[src/rtl/logic_threshold_rx.sv]
// Receive-side logic threshold detector: hysteresis thresholds plus a consecutive-sample
// deglitch delay. Optional rejected-transition counter under LOGIC_RX_GLITCH_CNT_EN.
module logic_threshold_rx #(
  parameter int W     = 12,
  parameter int TH_HI = 3686,
  parameter int TH_LO = 409,
  parameter int DELAY = 4
) (
  input  logic         clk,
  input  logic         rst_n,
  input  logic         sample_valid,
  input  logic [W-1:0] sample,
  output logic         level,
  output logic         rise,
  output logic         fall,
  output logic         undef,
`ifdef LOGIC_RX_GLITCH_CNT_EN
  output logic [15:0]  glitch_cnt,
`endif
  output logic [1:0]   state_dbg
);

  // sample_valid qualifies sample for one cycle; there is no ready, every valid sample is consumed.

  typedef enum logic [1:0] {
    ST_LOW       = 2'd0,
    ST_RISE_PEND = 2'd1,
    ST_HIGH      = 2'd2,
    ST_FALL_PEND = 2'd3
  } state_t;

  localparam logic [W-1:0] TH_HI_C = W'(TH_HI);
  localparam logic [W-1:0] TH_LO_C = W'(TH_LO);
  localparam logic [7:0]   DELAY_C = 8'(DELAY);

  state_t     state;
  logic [7:0] cnt;
  logic [7:0] cnt_inc;
  logic       is_hi;
  logic       is_lo;
  logic       is_mid;

  assign is_hi     = (sample >= TH_HI_C);
  assign is_lo     = (sample <= TH_LO_C);
  assign is_mid    = !is_hi && !is_lo;
  assign cnt_inc   = cnt + 8'd1;
  assign state_dbg = state;

  always_ff @(posedge clk or negedge rst_n) begin
    if (!rst_n) begin
      state <= ST_LOW;
      cnt   <= 8'd0;
      level <= 1'b0;
      rise  <= 1'b0;
      fall  <= 1'b0;
      undef <= 1'b0;
    end else begin
      rise <= 1'b0;
      fall <= 1'b0;
      if (sample_valid) begin
        undef <= is_mid;
        // Mid-band samples fall through every branch: they neither start nor cancel a transition.
        case (state)
          ST_LOW: begin
            if (is_hi) begin
              if (DELAY_C == 8'd1) begin
                state <= ST_HIGH;
                level <= 1'b1;
                rise  <= 1'b1;
                cnt   <= 8'd0;
              end else begin
                state <= ST_RISE_PEND;
                cnt   <= 8'd1;
              end
            end
          end
          ST_RISE_PEND: begin
            if (is_hi) begin
              if (cnt_inc == DELAY_C) begin
                state <= ST_HIGH;
                level <= 1'b1;
                rise  <= 1'b1;
                cnt   <= 8'd0;
              end else begin
                cnt <= cnt_inc;
              end
            end else if (is_lo) begin
              state <= ST_LOW;
              cnt   <= 8'd0;
            end
          end
          ST_HIGH: begin
            if (is_lo) begin
              if (DELAY_C == 8'd1) begin
                state <= ST_LOW;
                level <= 1'b0;
                fall  <= 1'b1;
                cnt   <= 8'd0;
              end else begin
                state <= ST_FALL_PEND;
                cnt   <= 8'd1;
              end
            end
          end
          ST_FALL_PEND: begin
            if (is_lo) begin
              if (cnt_inc == DELAY_C) begin
                state <= ST_LOW;
                level <= 1'b0;
                fall  <= 1'b1;
                cnt   <= 8'd0;
              end else begin
                cnt <= cnt_inc;
              end
            end else if (is_hi) begin
              state <= ST_HIGH;
              cnt   <= 8'd0;
            end
          end
          default: begin
            state <= ST_LOW;
            cnt   <= 8'd0;
          end
        endcase
      end
    end
  end

`ifdef LOGIC_RX_GLITCH_CNT_EN
  logic abort;

  assign abort = sample_valid &&
                 (((state == ST_RISE_PEND) && is_lo) || ((state == ST_FALL_PEND) && is_hi));

  // Saturating so a noisy line cannot wrap the count back to a small value.
  always_ff @(posedge clk or negedge rst_n) begin
    if (!rst_n) begin
      glitch_cnt <= 16'd0;
    end else if (abort && (glitch_cnt != 16'hFFFF)) begin
      glitch_cnt <= glitch_cnt + 16'd1;
    end
  end
`endif

endmodule

[config.mk]
export PLATFORM = asap7
export DESIGN_NAME = logic_threshold_rx
export DESIGN_NICKNAME = d
export VERILOG_FILES = /design/src/rtl/logic_threshold_rx.sv
export SDC_FILE = /design/constraint.sdc
export NUM_CORES = 1
export LEC_CHECK = 0
export ABC_AREA = 1
export BUFFER_PORTS_ARGS = -buffer_cell BUFx2_ASAP7_75t_R
export CAP_MARGIN = 10
export CORE_ASPECT_RATIO = 1.4
export CORE_MARGIN = 1.5
export CORE_UTILIZATION = 55
export CORNER = BC
export DETAILED_ROUTE_END_ITERATION = 10
export GPL_TIMING_DRIVEN = 0
export PLACE_DENSITY = 0.8
export RECOVER_POWER = 50
export SLEW_MARGIN = 20
export SYNTH_ARGS = -nofsm -noshare
export SYNTH_HDL_FRONTEND = slang
export SYNTH_SLANG_ARGS = --single-unit
[constraint.sdc]
# times in ps, capacitances in fF
create_clock -name clk -period 307 [get_ports clk]
set_input_delay 30.7 -clock clk [delete_from_list [all_inputs] [get_ports clk]]
set_output_delay 30.7 -clock clk [all_outputs]
set_load 2 [all_outputs]
[asap7_excerpts/config.mk]
# Some lines of asap7/config.mk
# A value set with ?= is a default, which the design's own settings replace.
export DONT_USE_CELLS          = *x1p*_ASAP7* *xp*_ASAP7*
export DONT_USE_CELLS          += SDF* ICG*
export IO_PLACER_H             ?= M4
export IO_PLACER_V             ?= M5
export MIN_ROUTING_LAYER       ?= M2
export MIN_CLK_ROUTING_LAYER   ?= M4
export MAX_ROUTING_LAYER       ?= M7
[asap7_excerpts/tech.lef]
# Some lines of asap7/lef/asap7_tech_1x_201209.lef
LAYER M1
  TYPE ROUTING ;
  DIRECTION VERTICAL ;
  PITCH 0.036 ;
  WIDTH 0.018 ;
END M1
LAYER M2
  TYPE ROUTING ;
  DIRECTION HORIZONTAL ;
  WIDTH 0.018 ;
  PITCH 0.045 0.036 ;
END M2
LAYER M3
  TYPE ROUTING ;
  DIRECTION VERTICAL ;
  PITCH 0.036 ;
  WIDTH 0.018 ;
END M3
LAYER M4
  TYPE ROUTING ;
  DIRECTION HORIZONTAL ;
  PITCH 0.048 ;
  WIDTH 0.024 ;
END M4
LAYER M5
  TYPE ROUTING ;
  DIRECTION VERTICAL ;
  PITCH 0.048 ;
  WIDTH 0.024 ;
END M5
LAYER M6
  TYPE ROUTING ;
  DIRECTION HORIZONTAL ;
  PITCH 0.064 ;
  WIDTH 0.032 ;
END M6
LAYER M7
  TYPE ROUTING ;
  DIRECTION VERTICAL ;
  PITCH 0.064 ;
  WIDTH 0.032 ;
  TYPE ROUTING ;
  DIRECTION VERTICAL ;
END M7
# Some lines of asap7/lef/asap7sc7p5t_28_R_1x_220121a.lef
SITE asap7sc7p5t
  CLASS CORE ;
  SIZE 0.054 BY 0.270 ;
END asap7sc7p5t
[asap7_excerpts/setRC.tcl]
# Some lines of asap7/setRC.tcl
# kohm/um and fF/um, for estimates until the routed wires are extracted.
set_layer_rc -layer M2 -resistance 4.62311E-02 -capacitance 1.84542E-01
set_layer_rc -layer M3 -resistance 3.63251E-02 -capacitance 1.53955E-01
set_layer_rc -layer M4 -resistance 2.03083E-02 -capacitance 1.89434E-01
set_layer_rc -layer M5 -resistance 1.93005E-02 -capacitance 1.71593E-01
set_layer_rc -layer M6 -resistance 1.18619E-02 -capacitance 1.76146E-01
set_layer_rc -layer M7 -resistance 1.25311E-02 -capacitance 1.47030E-01
set_wire_rc -signal -resistance 3.23151E-02 -capacitance 1.73323E-01
set_wire_rc -clock -resistance 5.13971E-02 -capacitance 1.44549E-01
[asap7_excerpts/cells.lib]
/* An excerpt, not the whole library; the values are those that the flow read. It holds, for a
   selection of cell families, the type with the most total area after synthesis of the first run.
   Some cells of the worst setup path after synthesis of the first run are included. Delay tables
   are given for some arcs of that path, cut to the rows and columns near its slews and loads. The
   other tables are samples, cut to their first index points. Units and nominal conditions, the same
   in each file, are given once. Other cells, attributes and tables are omitted. */
/* asap7/lib/NLDM/asap7sc7p5t_AO_RVT_FF_nldm_211120.lib.gz */
library (asap7sc7p5t_AO_RVT_FF_nldm_211120) {
  delay_model : table_lookup;
  capacitive_load_unit (1,ff);
  leakage_power_unit : "1pW";
  time_unit : "1ps";
  voltage_unit : "1V";
  nom_temperature : 0;
  nom_voltage : 0.77;
  operating_conditions (PVT_0P77V_0C) {
    process : 1;
    temperature : 0;
    voltage : 0.77;
  }
  lu_table_template (delay_template_7x7_x1) {
    variable_1 : input_net_transition;
    variable_2 : total_output_net_capacitance;
  }
  cell (AOI21x1_ASAP7_75t_R) {
    area : 0.11664;
    pin (Y) {
      direction : output;
      function : "(!A1 * !B) + (!A2 * !B)";
      timing () {
        related_pin : "A2";
        timing_sense : negative_unate;
        timing_type : combinational;
        cell_rise (delay_template_7x7_x1) {
          index_1 ("10, 20, 40");
          index_2 ("2.88, 5.76, 11.52");
          values ( \
            "14.3608, 21.6687, 36.3202", \
            "16.7629, 24.143, 38.7732", \
            "20.4805, 28.7235, 43.594" \
          );
        }
      }
    }
    pin (A1) {
      direction : input;
      capacitance : 1.23979;
      rise_capacitance : 1.22328;
      fall_capacitance : 1.23979;
    }
    pin (A2) {
      direction : input;
      capacitance : 1.08977;
      rise_capacitance : 1.08884;
      fall_capacitance : 1.08977;
    }
    pin (B) {
      direction : input;
      capacitance : 1.24162;
      rise_capacitance : 1.24162;
      fall_capacitance : 1.23913;
    }
  }
}
/* asap7/lib/NLDM/asap7sc7p5t_INVBUF_RVT_FF_nldm_220122.lib.gz */
library (asap7sc7p5t_INVBUF_RVT_FF_nldm_211120) {
  lu_table_template (delay_template_7x7_x1) {
    variable_1 : input_net_transition;
    variable_2 : total_output_net_capacitance;
  }
  cell (INVx1_ASAP7_75t_R) {
    area : 0.04374;
    pin (Y) {
      direction : output;
      function : "!A";
      timing () {
        related_pin : "A";
        timing_sense : negative_unate;
        timing_type : combinational;
        cell_fall (delay_template_7x7_x1) {
          index_1 ("10, 20, 40");
          index_2 ("0.72, 1.44");
          values ( \
            "5.91043, 7.93671", \
            "7.4414, 10.1602", \
            "9.35102, 13.0167" \
          );
        }
      }
    }
    pin (A) {
      direction : input;
      capacitance : 0.683716;
      rise_capacitance : 0.683678;
      fall_capacitance : 0.683716;
    }
  }
}
/* asap7/lib/NLDM/asap7sc7p5t_SIMPLE_RVT_FF_nldm_211120.lib.gz */
library (asap7sc7p5t_SIMPLE_RVT_FF_nldm_250407) {
  lu_table_template (delay_template_7x7) {
    variable_1 : input_net_transition;
    variable_2 : total_output_net_capacitance;
  }
  power_lut_template (power_template_7x7) {
    variable_1 : input_transition_time;
    variable_2 : total_output_net_capacitance;
  }
  cell (NAND2x1_ASAP7_75t_R) {
    area : 0.08748;
    cell_leakage_power : 73.0228;
    leakage_power () {
      value : 73.0228;
    }
    pin (Y) {
      direction : output;
      function : "(!A) + (!B)";
      timing () {
        related_pin : "A";
        timing_sense : negative_unate;
        timing_type : combinational;
        cell_rise (delay_template_7x7) {
          index_1 ("5, 10, 20");
          index_2 ("1.44, 2.88, 5.76, 11.52");
          values ( \
            "9.7572, 13.6493, 21.2951, 36.4812", \
            "11.4082, 15.3268, 23.0008, 38.2052", \
            "14.6909, 18.764, 26.4519, 41.6977" \
          );
        }
      }
    }
    pin (A) {
      direction : input;
      capacitance : 1.07898;
      rise_capacitance : 1.07898;
      fall_capacitance : 1.04531;
    }
    pin (B) {
      direction : input;
      capacitance : 1.08055;
      rise_capacitance : 1.07894;
      fall_capacitance : 1.08055;
    }
  }
  cell (NOR2x1_ASAP7_75t_R) {
    area : 0.08748;
    cell_leakage_power : 45.8729;
    leakage_power () {
      value : 45.8729;
    }
    pin (Y) {
      direction : output;
      function : "(!A * !B)";
      timing () {
        related_pin : "B";
        timing_sense : negative_unate;
        timing_type : combinational;
        cell_fall (delay_template_7x7) {
          index_1 ("20, 40");
          index_2 ("0.72, 1.44, 2.88, 5.76");
          values ( \
            "8.81029, 11.4265, 15.6103, 22.5113", \
            "11.1162, 14.5169, 20.0074, 28.5541" \
          );
        }
      }
      internal_power () {
        related_pin : "B";
        rise_power (power_template_7x7) {
          index_1 ("5, 10");
          index_2 ("0.72, 1.44");
          values ( \
            "0.582777, 0.596245", \
            "0.567803, 0.578972" \
          );
        }
      }
    }
    pin (A) {
      direction : input;
      capacitance : 1.08944;
      rise_capacitance : 1.05275;
      fall_capacitance : 1.08944;
    }
    pin (B) {
      direction : input;
      capacitance : 1.10419;
      rise_capacitance : 1.10419;
      fall_capacitance : 1.10223;
    }
  }
}
/* asap7/lib/NLDM/asap7sc7p5t_SEQ_RVT_FF_nldm_220123.lib */
library (asap7sc7p5t_SEQ_RVT_FF_nldm_220123) {
  power_lut_template (passive_power_template_7x1) {
    variable_1 : input_transition_time;
  }
  cell (DFFASRHQNx1_ASAP7_75t_R) {
    area : 0.37908;
    leakage_power () {
      value : 190.671;
    }
    pin (QN) {
      direction : output;
      function : "IQN";
    }
    pin (CLK) {
      direction : input;
      capacitance : 0.503152;
      rise_capacitance : 0.503152;
      fall_capacitance : 0.502958;
      internal_power () {
        when : "(!D * !RESETN * !SETN * !QN)";
        rise_power (passive_power_template_7x1) {
          index_1 ("5, 10");
          values ( \
            "0.3345, 0.32966" \
          );
        }
      }
    }
    pin (D) {
      direction : input;
      capacitance : 0.623429;
      rise_capacitance : 0.623429;
      fall_capacitance : 0.620511;
    }
    pin (RESETN) {
      direction : input;
      capacitance : 0.802909;
      rise_capacitance : 0.802909;
      fall_capacitance : 0.800303;
    }
    pin (SETN) {
      direction : input;
      capacitance : 1.16446;
      rise_capacitance : 1.16211;
      fall_capacitance : 1.16446;
    }
    ff (IQN,IQNN) {
      clear : "!SETN";
      clocked_on : "CLK";
      next_state : "!D";
      preset : "!RESETN";
    }
  }
}
* The excerpt's cells in the synthesized netlist of the first run
** Cells by type
- DFFASRHQNx1 :: count 14, total area 5.307 µm²
- NOR2x1 :: count 22, total area 1.925 µm²
- NAND2x1 :: count 21, total area 1.837 µm²
- INVx1 :: count 18, total area 0.787 µm²
- AOI21x1 :: count 6, total area 0.700 µm²
- other types (19) :: count 41, total area 5.016 µm²
- total :: count 122, total area 15.571 µm²

* Worst setup path after synthesis of the first run, arc by arc
Ideal clock, no wire load.
** Start of the path
- Path type :: reg-to-reg
- Clock arrival at the launching flip-flop :: 0.0 ps
** Arc by arc
- DFFASRHQNx1 :: arc CLK -> QN, edges rise -> rise, slew at the input 0.0 ps, load 4.10 fF, cell delay 48.9 ps, output arrival 48.9 ps
- NOR2x1 :: arc A -> Y, edges rise -> fall, slew at the input 34.4 ps, load 2.42 fF, cell delay 19.0 ps, output arrival 67.8 ps
- NAND3x1 :: arc B -> Y, edges fall -> rise, slew at the input 21.9 ps, load 4.30 fF, cell delay 24.7 ps, output arrival 92.5 ps
- XOR2x2 :: arc A -> Y, edges rise -> fall, slew at the input 36.6 ps, load 2.38 fF, cell delay 29.7 ps, output arrival 122.2 ps
- NAND2x1 :: arc A -> Y, edges fall -> rise, slew at the input 11.5 ps, load 4.30 fF, cell delay 19.6 ps, output arrival 141.8 ps
- INVx1 :: arc A -> Y, edges rise -> fall, slew at the input 30.9 ps, load 1.09 fF, cell delay 10.1 ps, output arrival 151.9 ps
- AOI21x1 :: arc A2 -> Y, edges fall -> rise, slew at the input 12.4 ps, load 3.26 fF, cell delay 15.9 ps, output arrival 167.8 ps
- NOR2x1 :: arc B -> Y, edges rise -> fall, slew at the input 26.9 ps, load 2.11 fF, cell delay 14.6 ps, output arrival 182.5 ps
- NOR2x2 :: arc A -> Y, edges fall -> rise, slew at the input 27.9 ps, load 0.62 fF, cell delay 8.9 ps, output arrival 191.4 ps
** End of the path
- Arrival time :: 191.4 ps
- Required time :: 292.1 ps
- Setup slack :: 100.7 ps

==> results.cfg, run 1 <==
[run_status]
status = completed

[clock_network]
ctsResizeCount = 0
htree_levels = 1
cts_setup_buffers = 0
clock_latency_ps = 31
cts_sinks = 14
cts_buffers = 3
ctsHoldBuffers = 0
cts.clk_slew.worst_paths_ps = 18
cts-root-buf = BUFx2
cts_tree = done
clockBufferDepth = 2

[logic_synthesis]
yosysSeqAreaShare = 0.3408
synth_area_leaders = DFFASRHQNx1 (34%), NOR2x1 (12%), NAND2x1 (12%)
synth_top_area_frac = 0.3408
yosys_warnings = 1
synth_largest_area_cell = DFFASRHQNx1
syn_area_per_cell_um2 = 0.1276
ys_async_sr_fraction = 1.000
ys_ff_latch = 14
synth_commonest_cells = NOR2x1 (22), NAND2x1 (21), INVx1 (18)
syn-instance-count = 122
synth.distinct_cells = 24
syn-cell-area_um2 = 15.57
synth_most_common_cell = NOR2x1
synthFlopType = DFFASRHQNx1

[global_routing]
grt_max_degree = 15
grt_pass1_vias = 1099
m2_usage = 0.08678
top_usage_layer = M3
grt_pass1_wl_um = 450
track_usage = 0.04827
overflow = 0
grtUsagem4 = 0.02202
use_m3 = 0.1049

[routing]
drtPass1Iterations = 2
via_per_inst = 5.363
wl_um = 251
antenna_left = 0
drc = 0
drt_iter0_markers = 1
vias = 1078
post_drt_wl_per_cell_um = 1.249

[sta]
fin_crit_ps = 222.8
worst_slew_pin_slew_ps = 83.33
hold_viol = 0
fin_skew_ps = 2.686
holdWs_ps = 2.831
slew_headroom = 0.7396
drv_slew = 0
post-route-period-util = 0.7256
fmax_ghz = 4.489
rsz0062_at_grt = false
fin_tns_setup_ps = 0
setup_viol = 0

[floorplanning]
dieArea_um2 = 69.67
ios = 21
fp.dieH_um = 9.294
start_util = 0.5849
die_x_um = 7.496
core_um2 = 26.62
fp-row-count = 22

[setup_path]
critPathSlowestCell = DFFASRHQNx1
path_cells = NOR2x1 -> NAND3x1 -> XOR2x2 -> NAND2x1 -> INVx1 -> AOI21x1 -> NOR2x1 -> NOR2x2
worst-path-max-fanout = 4
worstSetupPathType = flip-flop to flip-flop
worst_path_largest_cell_delay_ps = 56
required_ps = 326
crit_path_end_kind = flip-flop
startpoint_type = flip-flop
cp_common_cell = NOR2x1
arrival_ps = 242

[power_and_ir_drop]
power_density_nw_per_um2 = 14710
p_leak_nw = 8.939
peakVddDrop_v = 0.004901

[final_layout]
fin_area_um2 = 19.03
fin_nets = 174
drive_above_1_share = 0.2229
antenna_cells = 0
area_delta_synth_final_pct = 22.19

[place]
post-dp-hpwl_um = 222.7
gp_congestion = 0.4968
place_area_um2 = 18.81
io_buffers = 19

[run]
cap_violations = 0

[min_path]
hold_path_class = primary input to async pin
==> where the power goes <==
part / leakage [nW] / internal [mW] / switching (mW)
clock network: 0.130 / 0.0133 / 0.0201
registers: 1.51 / 0.0801 / 0.0174
logic: 7.30 / 0.0560 / 0.0929
==> state kept, by name, summed over array words and instances (netlist names) <==
name,cells
cnt,8
fall,1
level,1
rise,1
state_dbg,2
undef,1
==> metal layers <==
layer | up-vias | routed length (µm)
M2 | 575 | 86
M7 | - | 0
M4 | 14 | 21
M1 | 438 | -
M5 | 2 | 12
M3 | 49 | 131
M6 | 0 | 0
==> cell type report <==
type                       count  area, µm²
fill                         147      7.596
clock buffer                   3     0.2187
inverter                      21      1.021
sequential                    14      5.307
buffer                         2     0.2770
tap                           44      1.283
timing repair buffer          19      1.385
multi-input combinational     84      8.923
tie                           14     0.6124
==> layout by cell type (no fill, tap or decap) <==
cell and count:
NOR2x2 1, BUFx2 22, NAND2x1 21, OAI21x1 10
NAND3x1 4, NAND2x2 2, AO22x1 1, XOR2x2 2
OAI22x1 4, AO21x1 2, INVx6 1, AND2x2 3
INVx1 18, BUFx4 1, AOI21x1 6, AOI211x1 1
INVx2 2, AND3x1 2, AOI22x1 1, NOR3x1 1
NOR2x1 22, DFFASRHQNx1 14, OR3x1 1, BUFx8 1
TIEHIx1 14
==> kinds of logic after synthesis <==
logic type | count (synthesis) | share of synthesized area
xor gates and xnor gates | 2 | 0.02060
AOI/OAI and AO/OA | 25 | 0.1976
DFF | 14 | 0.3408
and+or+nand+nor | 57 | 0.3549
other | 1 | 0.002809
buffers and inverters | 23 | 0.08333
==> worst max-delay path: cells and delay by family (launching register included) <==
kind / cells / cell delay, ps
AO/OA/AOI/OAI: 1 / 18
buffers and inverters: 1 / 11
XOR/XNOR: 1 / 31
AND/OR/NAND/NOR: 5 / 94
flip-flops: 1 / 56
==> path summary, 6_finish.rpt <==
path / slack (ps) / to / cells past startpoint / from
worst max-delay path: 84 / cnt[2]$_DFFE_PN0P_ / 8 / cnt[2]$_DFFE_PN0P_
worst min-delay path: 3 / cnt[3]$_DFFE_PN0P_ / 1 / rst_n
worst max register to register: 84 / cnt[2]$_DFFE_PN0P_ / 8 / cnt[2]$_DFFE_PN0P_
worst min register to register: 41 / cnt[1]$_DFFE_PN0P_ / 1 / cnt[1]$_DFFE_PN0P_
max in group asynchronous: 294 / fall$_DFF_PN0_ / 1 / rst_n
min in group clk: 24 / rise$_DFF_PN0_ / 3 / sample_valid
==> stage by stage <==
step | total power, mW | setup WS, ps | std cells | util
final | 0.2798 | 84.25 | 201 | 0.7147
after global routing | 0.2917 | 76.92 | 201 | 0.7147
after CTS | 0.2814 | 84.53 | 201 | 0.7147
after detailed placement | 0.2490 | 86.47 | 198 | 0.7065
after global placement | 0.2461 | 90.73 | 198 | 0.7065
after floorplan | 0.2252 | 100.7 | 135 | -
Power figures use the tool's default switching activity.
==> inputs of run 2 (changes only) <==
--- a/config.mk
+++ b/config.mk
@@ -10,11 +10,11 @@
 export CAP_MARGIN = 10
 export CORE_ASPECT_RATIO = 1.4
 export CORE_MARGIN = 1.5
-export CORE_UTILIZATION = 55
+export CORE_UTILIZATION = 50
 export CORNER = BC
 export DETAILED_ROUTE_END_ITERATION = 10
 export GPL_TIMING_DRIVEN = 0
-export PLACE_DENSITY = 0.8
+export PLACE_DENSITY = 0.76
 export RECOVER_POWER = 50
 export SLEW_MARGIN = 20
 export SYNTH_ARGS = -nofsm -noshare
==> constraint.sdc (replaced) <==
# times in ps, capacitances in fF
create_clock -name clk -period 180 [get_ports clk]
set_input_delay 18 -clock clk [delete_from_list [all_inputs] [get_ports clk]]
set_output_delay 18 -clock clk [all_outputs]
set_load 2 [all_outputs]
==> run 2 against run 1 <==
The flow now finishes with violations (negative setup slack). Cell count up 10%. Global-route usage grew 0.43 points. Total power up 110%. Routed wire length grew 16%. Die area up 6.3%. Sequential cell count stayed put. Setup slack worse by 94 ps. Count of clock-buffer cells in the layout grew 1. Clock power rose to 2.6 times the previous value. Critical endpoint is now level$_DFFE_PN0P_. Largest power group unchanged.
==> results.cfg, run 2 (synthesis gave the netlist of run 1 again) <==
[run_status]
status = finished, violations left
violations = negative setup slack

[setup_path]
cp_common_cell = NAND2x1
crit_path_end_kind = flip-flop
startpoint_type = flip-flop
path_cells = NOR2x2 -> NAND3x2 -> XOR2x2 -> NAND2x2 -> NOR2x1 -> NAND2x1 -> OAI21x1 -> NAND2x1
arrival_ps = 209
critPathLaunch = cnt[0]$_DFFE_PN0P_
critPathTopFamily = simple AND/OR/NAND/NOR gates
critPathSlowestCell = DFFASRHQNx1
worst_path_largest_cell_delay_ps = 50
rr_startpoint = cnt[0]$_DFFE_PN0P_
critPathBufInv = 0
worstSetupPathType = flip-flop to flip-flop
worst-path-max-fanout = 4
required_ps = 199

[routing]
antenna_left = 0
vias = 1156
drc = 0
via_per_inst = 5.207
post_drt_wl_per_cell_um = 1.306
drtPass1Iterations = 4
drt_iter0_markers = 15
wl_um = 290

[floorplanning]
start_util = 0.5115
fp-row-count = 24
core_um2 = 30.44
die_x_um = 7.716
dieArea_um2 = 74.09
ios = 21
fp.dieH_um = 9.602

[final_layout]
regArea_um2 = 5.307
fin_nets = 190
max_flop_register = cnt
antenna_cells = 0
utilization = 0.6992
area_delta_synth_final_pct = 36.71
nFillCells = 176
layout_commonest_cell = BUFx2
largest_register_ffs = 8
fin_cells = 222
drive_above_1_share = 0.3506
multi_input_area_um2 = 9.404
layout_common_cells = BUFx2 (24), NOR2x1 (20), NAND2x1 (17)

[clock_network]
htree_levels = 1
cts_buffers = 3
clockBufferDepth = 2
cts_tree = done
cts_sinks = 14
clock_latency_ps = 32
cts-root-buf = BUFx2
cts.clk_slew.worst_paths_ps = 20

[place]
post-dp-hpwl_um = 237.1
place_inst = 202
gp_congestion = 0.5053
io_buffers = 19
pre_cts_slack_ps = -29.42

[power_and_ir_drop]
swShare = 0.4365
p_leak_nw = 11.38
finalPower_uw = 597.1
peakVddDrop_v = 0.009193
seqPwrFrac = 0.275
p_int_uw = 336.4
pwr-share-comb = 0.580
power_density_nw_per_um2 = 28050
clockPowerShare = 0.145
p_sw_uw = 260.6

[sta]
drv_slew = 0
worst_slew_pin_slew_ps = 47.26
rsz0062_at_grt = true
fin_ws_ps = -9.505
fmax_ghz = 5.277
setup_viol = 4
hold_viol = 0
post-route-period-util = 1.053
holdWs_ps = 8.901
fin_skew_ps = 2.549
fin_crit_ps = 189.5
slew_headroom = 0.8523

[global_routing]
track_usage = 0.05253
grt_pass1_wl_um = 493
overflow = 0
grt_max_degree = 15
grt_pass1_vias = 1167

[min_path]
hold_path_class = primary input to flip-flop
min_from = sample_valid

[run]
cap_violations = 0
[run 2: worst paths after layout]
kind | endpoint | slack, ps | cells past startpoint
setup / recovery | level$_DFFE_PN0P_ | -10 | 8
hold / removal | fall$_DFF_PN0_ | 9 | 3
setup reg to reg | level$_DFFE_PN0P_ | -10 | 8
hold reg to reg | cnt[6]$_DFFE_PN0P_ | 45 | 1
max in group asynchronous | cnt[3]$_DFFE_PN0P_ | 156 | 3
min in group asynchronous | rise$_DFF_PN0_ | 11 | 3
[run 2: power by group through the flow]
stage	combinational (mW)	clock [mW]	sequential, mW
3_5_place_dp	0.264	0	0.169
3_3_place_gp	0.260	0	0.168
2_1_floorplan	0.225	0	0.166
6_report	0.346	0.0866	0.164
5_1_grt	0.362	0.0915	0.166
4_1_cts	0.330	0.0875	0.163
[run 2: layout make-up]
| cell class | count | area share |
|---|---|---|
| multi-input combinational | 84 | 0.4418 |
| sequential | 14 | 0.2493 |
| timing repair buffer | 35 | 0.1322 |
| tap | 48 | 0.06575 |
| inverter | 21 | 0.04932 |
| tie | 14 | 0.02877 |
| clock buffer | 4 | 0.01849 |
| buffer | 2 | 0.01438 |
[run 2: worst reg2reg max path, stage by stage (launching register included)]
cell	delay, ps
DFFASRHQNx1	50
NOR2x2	20
NAND3x2	20
XOR2x2	27
NAND2x2	13
NOR2x1	11
NAND2x1	17
OAI21x1	10
NAND2x1	10
[run 2: metal layers]
layer / up-vias / global-route usage / routed length (µm)
M2: 632 / 0.08488 / 92
M5: 0 / 0.02343 / 9
M3: 44 / 0.1179 / 161
M7: - / 0 / 0
M4: 10 / 0.02820 / 27
M6: 0 / 0 / 0
M1: 470 / - / -
[run 2: through the flow]
stage,instance area [µm²],TNS [ps]
global route,21.29,-75.24
global placement,19.00,-183.6
floorplan,16.21,-68.53
detailed placement,19.00,-215.1
CTS,20.91,-53.44
finish,21.29,-31.83
[run 2: timing repair]
item                                    CTS  global route
hold endpoints to repair                 14             8
hold buffers                              1             1
setup buffers                            11             3
pin swaps                                 9            10
resized for setup                         6             2
endpoints found under the setup margin   13            11
==> inputs of run 3 (changes only) <==
--- a/config.mk
+++ b/config.mk
@@ -8,13 +8,15 @@
 export ABC_AREA = 1
 export BUFFER_PORTS_ARGS = -buffer_cell BUFx2_ASAP7_75t_R
 export CAP_MARGIN = 10
+export CELL_PAD_IN_SITES_DETAIL_PLACEMENT = 1
+export CELL_PAD_IN_SITES_GLOBAL_PLACEMENT = 1
 export CORE_ASPECT_RATIO = 1.4
 export CORE_MARGIN = 1.5
-export CORE_UTILIZATION = 50
+export CORE_UTILIZATION = 39
 export CORNER = BC
 export DETAILED_ROUTE_END_ITERATION = 10
 export GPL_TIMING_DRIVEN = 0
-export PLACE_DENSITY = 0.76
+export PLACE_DENSITY_LB_ADDON = 0.1
 export RECOVER_POWER = 50
 export SLEW_MARGIN = 20
 export SYNTH_ARGS = -nofsm -noshare
==> run 3 against run 2 <==
The run still ends with negative setup slack unresolved. Clock skew down 0.097 ps. Combinational power up 3%. Routed wire length up 19%. Total power up 1.9%. Critical endpoint is now cnt[2]$_DFFE_PN0P_. Largest cell class unchanged. Highest routed layer unchanged.
==> results.cfg, run 3 (synthesis gave the netlist of run 1 again) <==
[run_status]
status = finished, violations left
violations = negative setup slack

[sta]
post-route-period-util = 1.061
setup_viol = 9
worst_slew_pin_slew_ps = 40.76
drv_slew = 0
fin_skew_ps = 2.452
fin_crit_ps = 190.9
rsz0062_at_grt = true
slew_headroom = 0.8726
fin_ws_ps = -10.92
fmax_ghz = 5.238
holdWs_ps = 9.959
hold_viol = 0

[routing]
drt_iter0_markers = 9
drc = 0
m2Wirelength_um = 104
vias = 1154
m3_length_um = 204
antenna_left = 0
via_per_inst = 4.996
m4WireLength_um = 18
drtPass1Iterations = 2
wl_um = 346
post_drt_wl_per_cell_um = 1.498

[power_and_ir_drop]
power_density_nw_per_um2 = 27830
p_leak_nw = 11.77
peakVddDrop_v = 0.007714

[clock_network]
cts-root-buf = BUFx2
cts_buffers = 3
clock_latency_ps = 32
cts.clk_slew.worst_paths_ps = 19
clockBufferDepth = 2
cts_tree = done
cts_sinks = 14
htree_levels = 1

[setup_path]
rr_startpoint = cnt[2]$_DFFE_PN0P_
arrival_ps = 212
worstSetupPathType = flip-flop to flip-flop
crit_path_end_kind = flip-flop
startpoint_type = flip-flop
critPathLaunch = cnt[2]$_DFFE_PN0P_
required_ps = 201
worst-path-max-fanout = 4

[final_layout]
max_flop_register = cnt
drive_above_1_share = 0.3616
layout_common_cells = BUFx2 (25), NOR2x1 (20), INVx1 (17), NAND2x1 (17)
antenna_cells = 0
nFillCells = 310
layout_commonest_cell = BUFx2
fin_cells = 231
area_delta_synth_final_pct = 40.36
largest_register_ffs = 8
fin_nets = 193

[floorplanning]
ios = 21
start_util = 0.4036
fp.dieH_um = 10.48
core_um2 = 38.58
fp-row-count = 27
dieArea_um2 = 87.37
die_x_um = 8.340

[place]
post-dp-hpwl_um = 271.3
io_buffers = 19
place_inst = 208
gp_congestion = 0.4954

[run]
cap_violations = 0

[global_routing]
grt_pass1_vias = 1271
grt_max_degree = 13
track_usage = 0.05123
overflow = 0
grt_pass1_wl_um = 575

[min_path]
hold_path_class = primary input to async pin
==> run 3: cell types whose count changed in the layout (fill, tap and decap cells not counted), sizes merged <==
cell / before / now
BUF: 41 / 44
==> run 3: timing repair <==
| item | in CTS | in global routing |
|---|---|---|
| setup buffers | 10 | 6 |
| endpoints found under the hold margin | 14 | 0 |
| resized for setup | 6 | 1 |
| pin swaps | 10 | 8 |
| hold buffers | 3 | 0 |
| cloned | 0 | 0 |
| setup endpoints to repair | 13 | 11 |
==> run 3: critical path: stages (launching register included) <==
cell and delay [ps]:
DFFASRHQNx1 52, NOR2x2 17, NAND3x2 21, XOR2x2 26, NAND2x2 14, INVx2 7, AOI21x1 17, NOR2x1 16
NOR2x2 8
==> run 3: report_power, final <==
part / internal [mW] / switching, mW
Sequential: 0.136 / 0.0282
Combinational: 0.155 / 0.202
Clock: 0.0473 / 0.0389
==> run 3: final timing paths <==
| path | slack, ps | to | depth (start not counted) |
|---|---|---|---|
| min in group clk | 12 | fall$_DFF_PN0_ | 3 |
| hold reg to reg | 45 | cnt[7]$_DFFE_PN0P_ | 1 |
| setup reg to reg | -11 | cnt[2]$_DFFE_PN0P_ | 8 |
| setup / recovery | -11 | cnt[2]$_DFFE_PN0P_ | 8 |
| max in group asynchronous | 134 | cnt[0]$_DFFE_PN0P_ | 4 |
| hold / removal | 10 | cnt[2]$_DFFE_PN0P_ | 3 |
==> run 3: cell type report <==
class	instances	area, µm²	share of cell area
well taps	54	1.575	0.07205
tie cells	14	0.6124	0.02802
clock buffers	4	0.3937	0.01801
multi-input cells	84	9.535	0.4363
inverters	21	1.035	0.04736
repair buffers	38	3.120	0.1428
plain buffers	2	0.2770	0.01268
flip-flops and latches	14	5.307	0.2428
==> run 3: per-stage QoR <==
step | instance area [µm²] | setup TNS [ps] | setup WS [ps] | total power, mW | utilization
detailed placement | 19.17 | -249.8 | -30.21 | 0.4361 | 0.4970
global route | 21.86 | -112.1 | -17.54 | 0.6312 | 0.5665
finish | 21.86 | -52.28 | -10.92 | 0.6083 | 0.5665
global placement | 19.17 | -219.6 | -29.13 | 0.4304 | 0.4970
CTS | 21.20 | -61.03 | -15.87 | 0.5864 | 0.5495
floorplan | 16.21 | -68.53 | -17.06 | 0.3907 | -
==> run 3: per-layer routing <==
metal / share of wire / vias up / track usage
M3: 0.59 / 28 / 0.1195
M1: - / 475 / -
M6: 0 / 0 / 0
M2: 0.30 / 638 / 0.08259
M7: 0 / - / 0
M5: 0.049 / 0 / 0.02552
M4: 0.052 / 13 / 0.01759
